==> config.mk <==
export PLATFORM = ihp-sg13g2
export DESIGN_NAME = bcd_seg7_scan_driver
export DESIGN_NICKNAME = d
export VERILOG_FILES = /design/src/rtl/bcd_seg7_pkg.sv /design/src/rtl/bcd_to_seg7.sv /design/src/rtl/bcd_seg7_scan_driver.sv
export SDC_FILE = /design/constraint.sdc
export NUM_CORES = 1
export LEC_CHECK = 0
export ABC_AREA = 1
export BUFFER_PORTS_ARGS = -buffer_cell sg13g2_buf_4
export CAP_MARGIN = 20
export CORE_MARGIN = 17
export CORE_UTILIZATION = 55
export DETAILED_ROUTE_END_ITERATION = 16
export PLACE_DENSITY = 0.78
export SETUP_SLACK_MARGIN = 0.02
export SLEW_MARGIN = 20
export SYNTH_ARGS = -nofsm -noshare
export SYNTH_HDL_FRONTEND = slang
export SYNTH_SLANG_ARGS = --single-unit
==> constraint.sdc <==
create_clock -name clk -period 1.5 [get_ports clk]
set_input_delay 0 -clock clk [delete_from_list [all_inputs] [get_ports clk]]
set_output_delay 0 -clock clk [all_outputs]
set_load 0.03 [all_outputs]
==> src/rtl/bcd_seg7_pkg.sv <==
// Shared types and constants for the BCD 7-segment scan driver.
//   state_e       : scan FSM states (INIT, DRIVE, GAP)
//   SEG_0..SEG_9  : active-high segment patterns {g,f,e,d,c,b,a}
//   SEG_DASH      : pattern shown for non-BCD nibbles (segment g only)
//   presc_width() : width of a counter that holds 0..scan_div-1
package bcd_seg7_pkg;

    typedef enum logic [1:0] {
        INIT  = 2'd0,
        DRIVE = 2'd1,
        GAP   = 2'd2
    } state_e;

    localparam logic [6:0] SEG_0    = 7'h3F;
    localparam logic [6:0] SEG_1    = 7'h06;
    localparam logic [6:0] SEG_2    = 7'h5B;
    localparam logic [6:0] SEG_3    = 7'h4F;
    localparam logic [6:0] SEG_4    = 7'h66;
    localparam logic [6:0] SEG_5    = 7'h6D;
    localparam logic [6:0] SEG_6    = 7'h7D;
    localparam logic [6:0] SEG_7    = 7'h07;
    localparam logic [6:0] SEG_8    = 7'h7F;
    localparam logic [6:0] SEG_9    = 7'h6F;
    localparam logic [6:0] SEG_DASH = 7'h40;

    function automatic int presc_width(input int scan_div);
        return (scan_div > 1) ? $clog2(scan_div) : 1;
    endfunction

endpackage

==> src/rtl/bcd_to_seg7.sv <==
// Combinational BCD nibble to 7-segment decoder, active-high output.
//   bcd : 4-bit digit code
//   seg : {g,f,e,d,c,b,a}; codes A..F produce a dash (segment g)
module bcd_to_seg7
    import bcd_seg7_pkg::*;
(
    input  logic [3:0] bcd,
    output logic [6:0] seg
);

    always_comb begin
        case (bcd)
            4'd0:    seg = SEG_0;
            4'd1:    seg = SEG_1;
            4'd2:    seg = SEG_2;
            4'd3:    seg = SEG_3;
            4'd4:    seg = SEG_4;
            4'd5:    seg = SEG_5;
            4'd6:    seg = SEG_6;
            4'd7:    seg = SEG_7;
            4'd8:    seg = SEG_8;
            4'd9:    seg = SEG_9;
            default: seg = SEG_DASH;
        endcase
    end

endmodule

==> src/rtl/bcd_seg7_scan_driver.sv <==
// Time-multiplexed common-anode 7-segment driver for packed BCD digits.
// Loaded values are double-buffered and only take effect at a frame
// boundary; each digit is driven SCAN_DIV cycles followed by a one-cycle
// dark gap.
//   clk        : system clock, rising edge
//   reset      : asynchronous active-low reset
//   load       : capture bcd_in this cycle
//   bcd_in     : packed BCD, nibble 0 = least significant digit
//   blank      : force all anodes inactive
//   seg        : segments {g,f,e,d,c,b,a}, polarity per SEG_ACTIVE_LOW
//   an         : digit enables, polarity per AN_ACTIVE_LOW
//   frame_done : one-cycle pulse when the scan wraps to digit 0
//   err        : sticky, set by any load carrying a nibble > 9
// Optional: define SEG7_LEADING_ZERO_BLANK_EN to suppress leading zeros.
module bcd_seg7_scan_driver
    import bcd_seg7_pkg::*;
#(
    parameter int NUM_DIGITS     = 2,
    parameter int SCAN_DIV       = 50000,
    parameter bit SEG_ACTIVE_LOW = 1'b1,
    parameter bit AN_ACTIVE_LOW  = 1'b1
) (
    input  logic                    clk,
    input  logic                    reset,
    input  logic                    load,
    input  logic [4*NUM_DIGITS-1:0] bcd_in,
    input  logic                    blank,
    output logic [6:0]              seg,
    output logic [NUM_DIGITS-1:0]   an,
    output logic                    frame_done,
    output logic                    err
);

    localparam int PW = presc_width(SCAN_DIV);
    localparam int IW = (NUM_DIGITS > 1) ? $clog2(NUM_DIGITS) : 1;
    localparam logic [PW-1:0] PRESC_LAST = PW'(SCAN_DIV - 1);
    localparam logic [IW-1:0] IDX_LAST   = IW'(NUM_DIGITS - 1);
    // XOR masks: an active-high "on" pattern becomes the pin value.
    localparam logic [6:0]            SEG_POL = {7{SEG_ACTIVE_LOW}};
    localparam logic [NUM_DIGITS-1:0] AN_POL  = {NUM_DIGITS{AN_ACTIVE_LOW}};

    state_e                  state_q, state_d;
    logic [PW-1:0]           presc_q, presc_d;
    logic [IW-1:0]           idx_q, idx_d;
    logic [4*NUM_DIGITS-1:0] pending_q, pending_d;
    logic [4*NUM_DIGITS-1:0] active_q, active_d;
    logic                    pend_valid_q, pend_valid_d;
    logic [6:0]              seg_q, seg_d;
    logic [NUM_DIGITS-1:0]   an_q, an_d;
    logic                    fd_q, fd_d;
    logic                    err_q, err_d;

    logic                    wrap;
    logic                    bad_code;
    logic [3:0]              cur_nib;
    logic [6:0]              dec_seg;
    logic [6:0]              seg_on;
    logic [NUM_DIGITS-1:0]   an_on;
    logic [NUM_DIGITS-1:0]   lz_hide;

    // ---------------- FSM: state register ----------------
    always_ff @(posedge clk or negedge reset) begin
        if (!reset) state_q <= INIT;
        else        state_q <= state_d;
    end

    // ---------------- FSM: next state ----------------
    always_comb begin
        state_d = state_q;
        case (state_q)
            INIT:    state_d = DRIVE;
            DRIVE:   if (presc_q == PRESC_LAST) state_d = GAP;
            GAP:     state_d = DRIVE;
            default: state_d = INIT;
        endcase
    end

    // ---------------- datapath next values ----------------
    assign wrap = (state_q == GAP) && (idx_q == IDX_LAST);

    always_comb begin
        bad_code = 1'b0;
        for (int i = 0; i < NUM_DIGITS; i++)
            if (bcd_in[4*i +: 4] > 4'd9) bad_code = 1'b1;
    end

    always_comb begin
        presc_d      = (state_q == DRIVE && presc_q != PRESC_LAST) ? presc_q + PW'(1) : '0;
        idx_d        = idx_q;
        if (state_q == GAP) idx_d = wrap ? '0 : idx_q + IW'(1);

        pending_d    = pending_q;
        active_d     = active_q;
        pend_valid_d = pend_valid_q;
        // A load on the wrap cycle bypasses pending and lands straight in
        // the buffer the next frame will display.
        if (wrap) begin
            if (load)              active_d = bcd_in;
            else if (pend_valid_q) active_d = pending_q;
            pend_valid_d = 1'b0;
        end else if (load) begin
            pending_d    = bcd_in;
            pend_valid_d = 1'b1;
        end

        err_d = err_q | (load & bad_code);
    end

    // ---------------- FSM: outputs ----------------
    always_comb begin
        cur_nib = active_q[3:0];
        for (int i = 0; i < NUM_DIGITS; i++)
            if (idx_q == IW'(i)) cur_nib = active_q[4*i +: 4];
    end

    bcd_to_seg7 u_dec (
        .bcd (cur_nib),
        .seg (dec_seg)
    );

`ifdef SEG7_LEADING_ZERO_BLANK_EN
    // Digit i>0 is hidden when it and every more-significant digit are 0.
    logic all_zero;
    always_comb begin
        lz_hide  = '0;
        all_zero = 1'b1;
        for (int i = NUM_DIGITS - 1; i > 0; i--) begin
            all_zero   = all_zero && (active_q[4*i +: 4] == 4'd0);
            lz_hide[i] = all_zero;
        end
    end
`else
    assign lz_hide = '0;
`endif

    always_comb begin
        seg_on = 7'h00;
        an_on  = '0;
        if (state_q == DRIVE) begin
            seg_on = dec_seg;
            for (int i = 0; i < NUM_DIGITS; i++)
                an_on[i] = (idx_q == IW'(i));
            an_on = an_on & ~lz_hide;
            if (blank) an_on = '0;
        end
        seg_d = seg_on ^ SEG_POL;
        an_d  = an_on ^ AN_POL;
        fd_d  = wrap;
    end

    // ---------------- datapath / output registers ----------------
    always_ff @(posedge clk or negedge reset) begin
        if (!reset) begin
            presc_q      <= '0;
            idx_q        <= '0;
            pending_q    <= '0;
            active_q     <= '0;
            pend_valid_q <= 1'b0;
            seg_q        <= SEG_POL;
            an_q         <= AN_POL;
            fd_q         <= 1'b0;
            err_q        <= 1'b0;
        end else begin
            presc_q      <= presc_d;
            idx_q        <= idx_d;
            pending_q    <= pending_d;
            active_q     <= active_d;
            pend_valid_q <= pend_valid_d;
            seg_q        <= seg_d;
            an_q         <= an_d;
            fd_q         <= fd_d;
            err_q        <= err_d;
        end
    end

    assign seg        = seg_q;
    assign an         = an_q;
    assign frame_done = fd_q;
    assign err        = err_q;

endmodule

==> impl_metrics.json, run 1 <==
{
  "wl_per_cell_um": 17.82,
  "drv_fanout": 0,
  "crit_arrival_ps": 1480,
  "synthCells": 231,
  "max-vdd-ir-drop_mv": 4.303,
  "chipWidth_um": 117.2,
  "routed-wl-metal3_mm": 2.326,
  "rsz0062_at_grt": "yes",
  "hold_viol_final": 0,
  "grt_max_degree": 9,
  "synthesis.area_um2": 3810,
  "numPlacedInstances": 263,
  "io_pins": 23,
  "clock_skew_ps": 3.823,
  "yosysMostFrequentCell": "dfrbpq_1",
  "synth_top_cell_by_area": "dfrbpq_1",
  "yosys.area.top_type_share": 0.6043,
  "final_nets": 302,
  "std_cell_rows": 21,
  "gp_congestion": 0.4790,
  "end_kind": "register",
  "clkTransAtPathRegs_ps": 40,
  "max_slew_margin": 0.9132,
  "crit_path_cell_trace": "nand2_2, nor3_2, nand4_1, nor3_2, nand3_1, nor3_2, nand2_2, nand2b_2, nor2b_2",
  "required_ps": 1610,
  "diodes": 0,
  "tns_ps": 0,
  "wl_metal4_um": 84,
  "setup_ws_ps": 131.0,
  "critPathLaunchType": "register",
  "drt-total-wl_mm": 5.151,
  "syn_to_final_growth_pct": 19.38,
  "place_area_um2": 4202,
  "ys_warn_count": 1,
  "critPathMostFrequentCell": "nor3_2",
  "slowest_stage": "dfrbpq_2",
  "synth.top_cells.by_count": "47 x dfrbpq_1, 42 x inv_1, 38 x nor2_1, 23 x a21oi_1, 20 x nand2_1",
  "ant_nets": 0,
  "tightest_slew_ps": 217.7,
  "drv_slew": 0,
  "fin_crit_sh": 0.9126,
  "crit_family": "simple AND/OR/NAND/NOR gates",
  "cts-buffers-inserted": 9,
  "tapCellCount": 0,
  "dpl.hpwl_mm": 3.843,
  "layout_min_cycle_time_ps": 1369,
  "crit_path_max_fanout": 4,
  "p_leak_uw": 0.1561,
  "ys_seq_area_frac": 0.6043,
  "timing_worst_setup_path_type": "reg -> reg",
  "core_area_um2": 6554,
  "num_vias": 1606,
  "drc_errors": 0,
  "mappedNetlistNets": 243,
  "cts.sinks": 47,
  "die_area_um2": 13740,
  "start_util": 0.5814,
  "gr-total-overflow": 0,
  "drt-metal2-wl_mm": 2.740,
  "portBuffers": 22,
  "ys_seq_elements": 47,
  "clk_path_buf_depth": 2,
  "drv_cap": 0,
  "track_usage": 0.05658,
  "grt_pass1_wl_mm": 8.920,
  "fp.dieH_um": 117.2,
  "power_density_nw_per_um2": 520.0,
  "status": "finished, final reports clean",
  "avgSynthCellArea_um2": 16.49,
  "fin_cells": 289,
  "dp_slack_ps": 127.4,
  "final_cell_area_um2": 4549,
  "htreeDepth": 3,
  "fill_cells": 298,
  "ys_top_cells_by_area": "dfrbpq_1 60%, nor2_1 7.2%, inv_1 6.0%",
  "drtIter0Drc": 60,
  "max_freq_mhz": 730.5,
  "clk_latency_ps": 220,
  "viasPerCell": 5.557,
  "hp-class": "in -> reg",
  "antenna_found_initial": 0,
  "synth_cell_types": 22,
  "setup_viol": 0,
  "cts_tree": "done",
  "drive_above_1_share": 0.1384,
  "grt_pass1_vias": 1615,
  "cpPeakStageDelay_ps": 200,
  "critical_path_buf_inv_count": 0,
  "cts_root_buf": "buf_4",
  "ys.flop_type": "dfrbpq_1",
  "firstDrtPassIters": 4
}
## cell families after synthesis
kind of cell / after synthesis / synth area share
AOI/OAI and AO/OA: 40 / 0.09905
xor gates and xnor gates: 1 / 0.003810
buffers and inverters: 46 / 0.06762
DFF: 47 / 0.6043
muxes: 4 / 0.01905
and+or+nand+nor: 93 / 0.2062
## routing by layer
layer / part of all wire / vias to the layer above / track usage
Metal1: - / 889 / -
Metal3: 0.45 / 20 / 0.08964
Metal5: 0 / - / 0
Metal2: 0.53 / 697 / 0.1433
Metal4: 0.016 / 0 / 0
## power breakdown
group	switching (uW)	internal [uW]
clock	248	222
combinational	86.3	81.4
sequential	12.8	1710
## tightest hold or removal path: cells and delay by family
family	cells	cell delay [ps]
AO/OA/AOI/OAI	2	170
buffers and inverters	1	80
## sequential cells by signal, indices dropped and copies added, names as in the netlist
register,count
err,1
active_q,8
an,2
pending_q,8
idx_q,1
presc_q,16
pend_valid_q,1
frame_done,1
state_q,2
seg,7
## layout make-up
class | count | area, um^2 | area share
clock buffer | 9 | 130.6 | 0.02872
clock inverter | 1 | 5.443 | 0.001197
inverter | 42 | 228.6 | 0.05026
multi-input combinational | 138 | 1250 | 0.2748
sequential | 47 | 2306 | 0.5070
timing repair buffer | 52 | 627.8 | 0.1380
## stage by stage
stage	utilization	hold WS (ps)	total power, uW
CTS	0.6869	34.21	2381
global placement	0.6412	141.5	1896
finish	0.6941	47.03	2365
global route	0.6941	31.55	2442
floorplan	-	58.72	1824
detailed placement	0.6412	140.9	1898
## worst paths after layout
check	from	endpoint	slack, ps	cells past startpoint
max	presc_q[0]	presc_q[15]	130	9
min	load	active_q[1]	50	3
max reg2reg	presc_q[0]	presc_q[15]	130	9
min reg2reg	state_q[0]	state_q[0]	270	1
max in group asynchronous	reset	presc_q[15]	670	4
min in group asynchronous	reset	idx_q	360	2
## cells in the final DEF (no fill, tap or decap), drive strengths merged
cell and count:
buf 51, dfrbpq 47, inv 43, nor2 38, a21oi 23, nand2 22
nor3 18, o21ai 13, dlygate4sd3 10, mux2 4, a21o 4, nand3 3
nor2b 3, nand2b 3, nand4 2, nand3b 2, nor4 1, and2 1
xnor2 1
## repair_timing
item                                    in CTS  in global routing
endpoints found under the setup margin       0                  2
hold buffers                                10                  0
setup buffers                                0                  6
endpoints found under the hold margin       16                  0
gates resized for setup                      0                  2
Power figures use the tool's default switching activity.
==> inputs of run 2 (changes only) <==
--- a/config.mk
+++ b/config.mk
@@ -8,10 +8,12 @@
 export ABC_AREA = 1
 export BUFFER_PORTS_ARGS = -buffer_cell sg13g2_buf_4
 export CAP_MARGIN = 20
+export CELL_PAD_IN_SITES_DETAIL_PLACEMENT = 1
+export CELL_PAD_IN_SITES_GLOBAL_PLACEMENT = 2
 export CORE_MARGIN = 17
-export CORE_UTILIZATION = 55
+export CORE_UTILIZATION = 38
 export DETAILED_ROUTE_END_ITERATION = 16
-export PLACE_DENSITY = 0.78
+export PLACE_DENSITY_LB_ADDON = 0.1
 export SETUP_SLACK_MARGIN = 0.02
 export SLEW_MARGIN = 20
 export SYNTH_ARGS = -nofsm -noshare
==> impl_metrics.json, run 2 (synthesis results as in run 1) <==
{
  "syn_to_final_growth_pct": 18.95,
  "critPathMostFrequentCell": "nor3_2",
  "fp.dieH_um": 134.1,
  "crit_family": "simple AND/OR/NAND/NOR gates",
  "whs_ps": 62.12,
  "fin_crit_sh": 0.9121,
  "gp_congestion": 0.4721,
  "portBuffers": 22,
  "layout_commonest_cell": "dfrbpq_1",
  "hold_viol_final": 0,
  "fill_cells": 632,
  "cp-startpoint": "presc_q[1]",
  "switchingPower_uw": 351.5,
  "cts_root_buf": "buf_4",
  "chipWidth_um": 134.1,
  "cell_internal_pwr_uw": 2018,
  "critPathLaunchType": "register",
  "max-vdd-ir-drop_mv": 6.108,
  "clk_path_buf_depth": 2,
  "setup_viol": 0,
  "start_util": 0.4038,
  "drt-total-wl_mm": 5.745,
  "htreeDepth": 3,
  "critical_path_buf_inv_count": 0,
  "grt_pass1_vias": 1747,
  "hp-start": "load",
  "layout_common_cells": "46 x dfrbpq_1, 43 x inv_1, 38 x nor2_1, 31 x buf_4, 23 x a21oi_1",
  "std_cell_rows": 25,
  "cts_tree": "done",
  "clock_skew_ps": 3.724,
  "fin_cells": 287,
  "final_nets": 300,
  "p_leak_uw": 0.3081,
  "drive_above_1_share": 0.1359,
  "drtIter0Drc": 29,
  "cpPeakStageDelay_ps": 200,
  "viasPerCell": 5.362,
  "wl_per_cell_um": 20.02,
  "timing_worst_setup_path_type": "reg -> reg",
  "clk_latency_ps": 220,
  "tightest_slew_ps": 237.7,
  "cts-buffers-inserted": 9,
  "end_kind": "register",
  "grt_pass1_wl_mm": 9.993,
  "clkTransAtPathRegs_ps": 40,
  "crit_path_cell_trace": "nand2_2, nor3_2, nand4_1, nor3_2, nand3_1, nor3_2, nand2_2, nand2b_2, nor2b_2",
  "power_density_nw_per_um2": 522.9,
  "top_regs": "presc_q (16), active_q (8), pending_q (8)",
  "grt_max_degree": 9,
  "drv_fanout": 0,
  "required_ps": 1610,
  "ant_nets": 0,
  "slowest_stage": "dfrbpq_1",
  "largest_reg_flops": 16,
  "tns_ps": 0,
  "rsz0062_at_grt": "no",
  "tapCellCount": 0,
  "numPlacedInstances": 262,
  "firstDrtPassIters": 3,
  "drv_slew": 0,
  "seqPwrFrac": 0.729,
  "crit_arrival_ps": 1470,
  "antenna_found_initial": 0,
  "power_frac_comb": 0.072,
  "cts.sinks": 47,
  "dpl.hpwl_mm": 4.427,
  "gr-total-overflow": 0,
  "max_freq_mhz": 730.9,
  "finalPower_uw": 2370,
  "utilization": 0.4804,
  "drc_errors": 0,
  "layout_min_cycle_time_ps": 1368,
  "status": "finished, final reports clean",
  "diodes": 0,
  "core_area_um2": 9435,
  "drv_cap": 0,
  "pwr-share-clk": 0.200,
  "die_area_um2": 17990,
  "num_vias": 1539,
  "timing.rr.start": "presc_q[1]",
  "p_sw_frac": 0.1483,
  "track_usage": 0.04870,
  "regMostFlops": "presc_q",
  "io_pins": 23,
  "hp-class": "in -> reg",
  "crit_path_max_fanout": 4,
  "max_slew_margin": 0.9052
}
-- run 2: changes by cell type in the layout (fill, tap and decap cells not counted) --
cell,delta
buf_1,-2
dfrbpq_1,+1
dfrbpq_2,-1
-- run 2: final cells by class --
class                      instances  area (um^2)  area share
clock buffer                       9        130.6     0.02882
timing repair buffer              50        613.3      0.1353
inverter                          42        228.6     0.05044
clock inverter                     1        5.443    0.001201
sequential                        47         2304      0.5084
multi-input combinational        138         1250      0.2758
-- run 2: repair_timing --
| item | 4_1_cts | 5_1_grt |
|---|---|---|
| setup buffers | 0 | 5 |
| hold endpoints to repair | 14 | 0 |
| resized for setup | 0 | 1 |
| endpoints found under the setup margin | 0 | 1 |
| hold buffers | 10 | 0 |
-- run 2: tightest hold or removal path, delay by kind of cell --
kind	cells	cell delay (ps)
buf+inv	1	70
compound gates	2	120
simple gates	1	60
-- run 2: power by group through the flow --
stage | registers, uW | logic, uW | clock network [uW]
after floorplan | 1740 | 80.2 | 0
after global placement | 1750 | 155 | 0
after detailed placement | 1750 | 155 | 0
after CTS | 1730 | 173 | 497
after global routing | 1730 | 189 | 545
final | 1730 | 170 | 473
-- run 2: final timing paths --
| check | cells past startpoint | slack (ps) | end |
|---|---|---|---|
| hold / removal | 4 | 60 | active_q[2] |
| max in group asynchronous | 4 | 660 | seg[6] |
| setup reg to reg | 9 | 130 | presc_q[15] |
| min in group asynchronous | 2 | 350 | pending_q[6] |
| hold reg to reg | 1 | 270 | presc_q[0] |
| setup / recovery | 9 | 130 | presc_q[15] |
-- run 2: metrics by stage --
| step | worst slack (ps) | cell area, um^2 |
|---|---|---|
| floorplan | 225.3 | 3810 |
| global placement | 171.7 | 4195 |
| detailed placement | 123.1 | 4195 |
| CTS | 112.0 | 4494 |
| global route | 9.556 | 4532 |
| finish | 131.9 | 4532 |
-- run 2: metal layers --
layer	GRT usage	wire (um)
Metal5	0	0
Metal3	0.07766	2581
Metal2	0.1221	3164
Metal4	0	0
==> inputs of run 3 (changes only) <==
--- a/config.mk
+++ b/config.mk
@@ -10,12 +10,12 @@
 export CAP_MARGIN = 20
 export CELL_PAD_IN_SITES_DETAIL_PLACEMENT = 1
 export CELL_PAD_IN_SITES_GLOBAL_PLACEMENT = 2
-export CORE_MARGIN = 17
 export CORE_UTILIZATION = 38
 export DETAILED_ROUTE_END_ITERATION = 16
 export PLACE_DENSITY_LB_ADDON = 0.1
 export SETUP_SLACK_MARGIN = 0.02
-export SLEW_MARGIN = 20
+export SLEW_MARGIN = 25
 export SYNTH_ARGS = -nofsm -noshare
 export SYNTH_HDL_FRONTEND = slang
+export SYNTH_HIERARCHICAL = 1
 export SYNTH_SLANG_ARGS = --single-unit
==> impl_metrics.json, run 3 <==
{
  "fin_crit_sh": 0.9702,
  "grt_pass1_vias": 1855,
  "num_vias": 1662,
  "ant_nets": 0,
  "start_util": 0.3952,
  "std_cell_rows": 26,
  "place_area_um2": 4320,
  "synth_top_cell_by_area": "dfrbpq_1",
  "core_area_um2": 9954,
  "ys_top_cells_by_area": "dfrbpq_1 59%, nand2_1 5.9%, nor2_1 5.9%",
  "ys.flop_type": "dfrbpq_1",
  "wl_per_cell_um": 19.65,
  "ys_seq_area_frac": 0.5853,
  "crit_family": "simple AND/OR/NAND/NOR gates",
  "metal3_usage": 0.07869,
  "dp_slack_ps": 69.93,
  "clk_latency_ps": 230,
  "critPathMostFrequentCell": "nor3_2",
  "avgSynthCellArea_um2": 15.99,
  "grt.metal4_usage": 0,
  "clock_skew_ps": 3.987,
  "cpPeakStageDelay_ps": 200,
  "clkTransAtPathRegs_ps": 40,
  "synth_cell_types": 23,
  "final_cell_area_um2": 4734,
  "top_regs": "presc_q (16), active_q (8), pending_q (8)",
  "timing_worst_setup_path_type": "reg -> reg",
  "setup_viol": 0,
  "end_kind": "register",
  "drtIter0Drc": 53,
  "syn_to_final_growth_pct": 20.34,
  "cts-buffers-inserted": 9,
  "ys_warn_count": 4,
  "critPathLaunchType": "register",
  "io_pins": 23,
  "cts_tree": "done",
  "tightest_slew_ps": 307.0,
  "htreeDepth": 3,
  "cts_root_buf": "buf_4",
  "viasPerCell": 5.361,
  "largest_reg_flops": 16,
  "dpl.hpwl_mm": 4.653,
  "crit_path_cell_trace": "nand2_2, nor3_2, nand4_1, buf_2, nor3_2, nand3_1, nor3_2, nand2_2, nand2b_2, nor2b_2",
  "whs_path_depth": 1,
  "portBuffers": 22,
  "yosysMostFrequentCell": "dfrbpq_1",
  "grt_pass1_wl_mm": 10.07,
  "layout_common_cells": "45 x dfrbpq_1, 41 x inv_1, 32 x nand2_1, 31 x nor2_1, 31 x buf_4",
  "hold_viol_final": 0,
  "regMostFlops": "presc_q",
  "ys_seq_elements": 47,
  "grt_max_degree": 9,
  "drv_slew": 0,
  "diodes": 0,
  "tapCellCount": 0,
  "reg2reg_depth": 10,
  "clk_path_buf_depth": 2,
  "synth.top_cells.by_count": "47 x dfrbpq_1, 41 x inv_1, 32 x nand2_1, 32 x nor2_1, 18 x o21ai_1",
  "required_ps": 1610,
  "antenna_found_initial": 0,
  "chipWidth_um": 136.7,
  "drive_above_1_share": 0.1710,
  "critical_path_buf_inv_count": 1,
  "gr-total-overflow": 0,
  "synthCells": 246,
  "timing.rr.start": "presc_q[1]",
  "rsz0062_at_grt": "yes",
  "hold_end": "state_q[0]",
  "top_usage_layer": "Metal2",
  "crit_path_max_fanout": 4,
  "grt_use_metal2": 0.1212,
  "setup_ws_ps": 44.75,
  "max_freq_mhz": 687.2,
  "drc_errors": 0,
  "fp.dieH_um": 136.7,
  "status": "finished, final reports clean",
  "drv_cap": 0,
  "firstDrtPassIters": 4,
  "layout_commonest_cell": "dfrbpq_1",
  "drt-total-wl_mm": 6.092,
  "cts.sinks": 47,
  "max_slew_margin": 0.8775,
  "p_leak_uw": 0.3234,
  "r2r_slack_ps": 40,
  "max-vdd-ir-drop_mv": 7.740,
  "die_area_um2": 18700,
  "track_usage": 0.04876,
  "rr_endpoint": "presc_q[15]",
  "hp-start": "state_q[0]",
  "final_nets": 323,
  "power_density_nw_per_um2": 506.0,
  "crit_arrival_ps": 1570,
  "drv_fanout": 0,
  "gp_congestion": 0.4678,
  "layout_min_cycle_time_ps": 1455,
  "synthesis.area_um2": 3934,
  "slowest_stage": "dfrbpq_2",
  "mappedNetlistNets": 258,
  "hp-class": "reg -> reg",
  "yosys.area.top_type_share": 0.5853
}
==> run 3: changes by cell type in the layout (fill, tap and decap cells not counted), sizes merged, moves of 3 or more <==
cell / before / now
a21oi: 23 / 17
nand2: 22 / 35
nor2b: 3 / 10
o21ai: 13 / 18
nor2: 38 / 35
buf: 49 / 59
==> run 3: timing repair <==
action	in CTS	in global routing
hold buffers	11	0
setup endpoints to repair	0	3
setup buffers	0	12
endpoints found under the hold margin	16	0
resized for setup	0	4
==> run 3: logic make-up after synthesis <==
logic type | count (synthesis) | share of synthesized area
compound gates | 38 | 0.09317
xor+xnor | 2 | 0.007380
buf+inv | 50 | 0.07518
flops | 47 | 0.5853
mux | 2 | 0.009225
simple gates | 107 | 0.2297
==> run 3: how the worst max path moves through the flow <==
stage | start | endpoint | cells past startpoint
finish | presc_q[1] | presc_q[15] | 10
detailed placement | presc_q[0] | presc_q[15] | 9
global placement | presc_q[0] | presc_q[15] | 9
floorplan | presc_q[0] | presc_q[15] | 9
global route | presc_q[1] | presc_q[15] | 10
CTS | presc_q[0] | presc_q[15] | 9
==> run 3: stage by stage <==
step | TNS [ps] | util | power [uW] | hold WS [ps] | instances
2_1_floorplan | 0 | - | 1841 | 58.14 | 246
3_3_place_gp | 0 | 0.4340 | 1916 | 140.6 | 277
3_5_place_dp | 0 | 0.4340 | 1918 | 139.9 | 277
4_1_cts | 0 | 0.4657 | 2419 | 267.2 | 298
5_1_grt | -215.2 | 0.4756 | 2481 | 257.7 | 310
6_report | 0 | 0.4756 | 2395 | 271.0 | 310
==> run 3: report_power, final <==
| group | switching [uW] | total (uW) | internal (uW) |
|---|---|---|---|
| combinational | 96.9 | 187 | 89.8 |
| sequential | 11.2 | 1730 | 1720 |
| clock | 259 | 481 | 222 |
==> run 3: cell type report <==
type | count | area [um^2]
Inverter | 43 | 246.8
Clock inverter | 1 | 5.443
Sequential cell | 47 | 2306
Clock buffer | 9 | 130.6
Multi-Input combinational cell | 149 | 1339
Timing Repair Buffer | 61 | 705.8
Fill cell | 685 | 5220
==> run 3: layer usage <==
layer,wire [um],vias up,share of wire
Metal1,-,937,-
Metal3,2753,5,0.45
Metal4,20,0,0.0033
Metal2,3318,720,0.54
Metal5,0,-,0
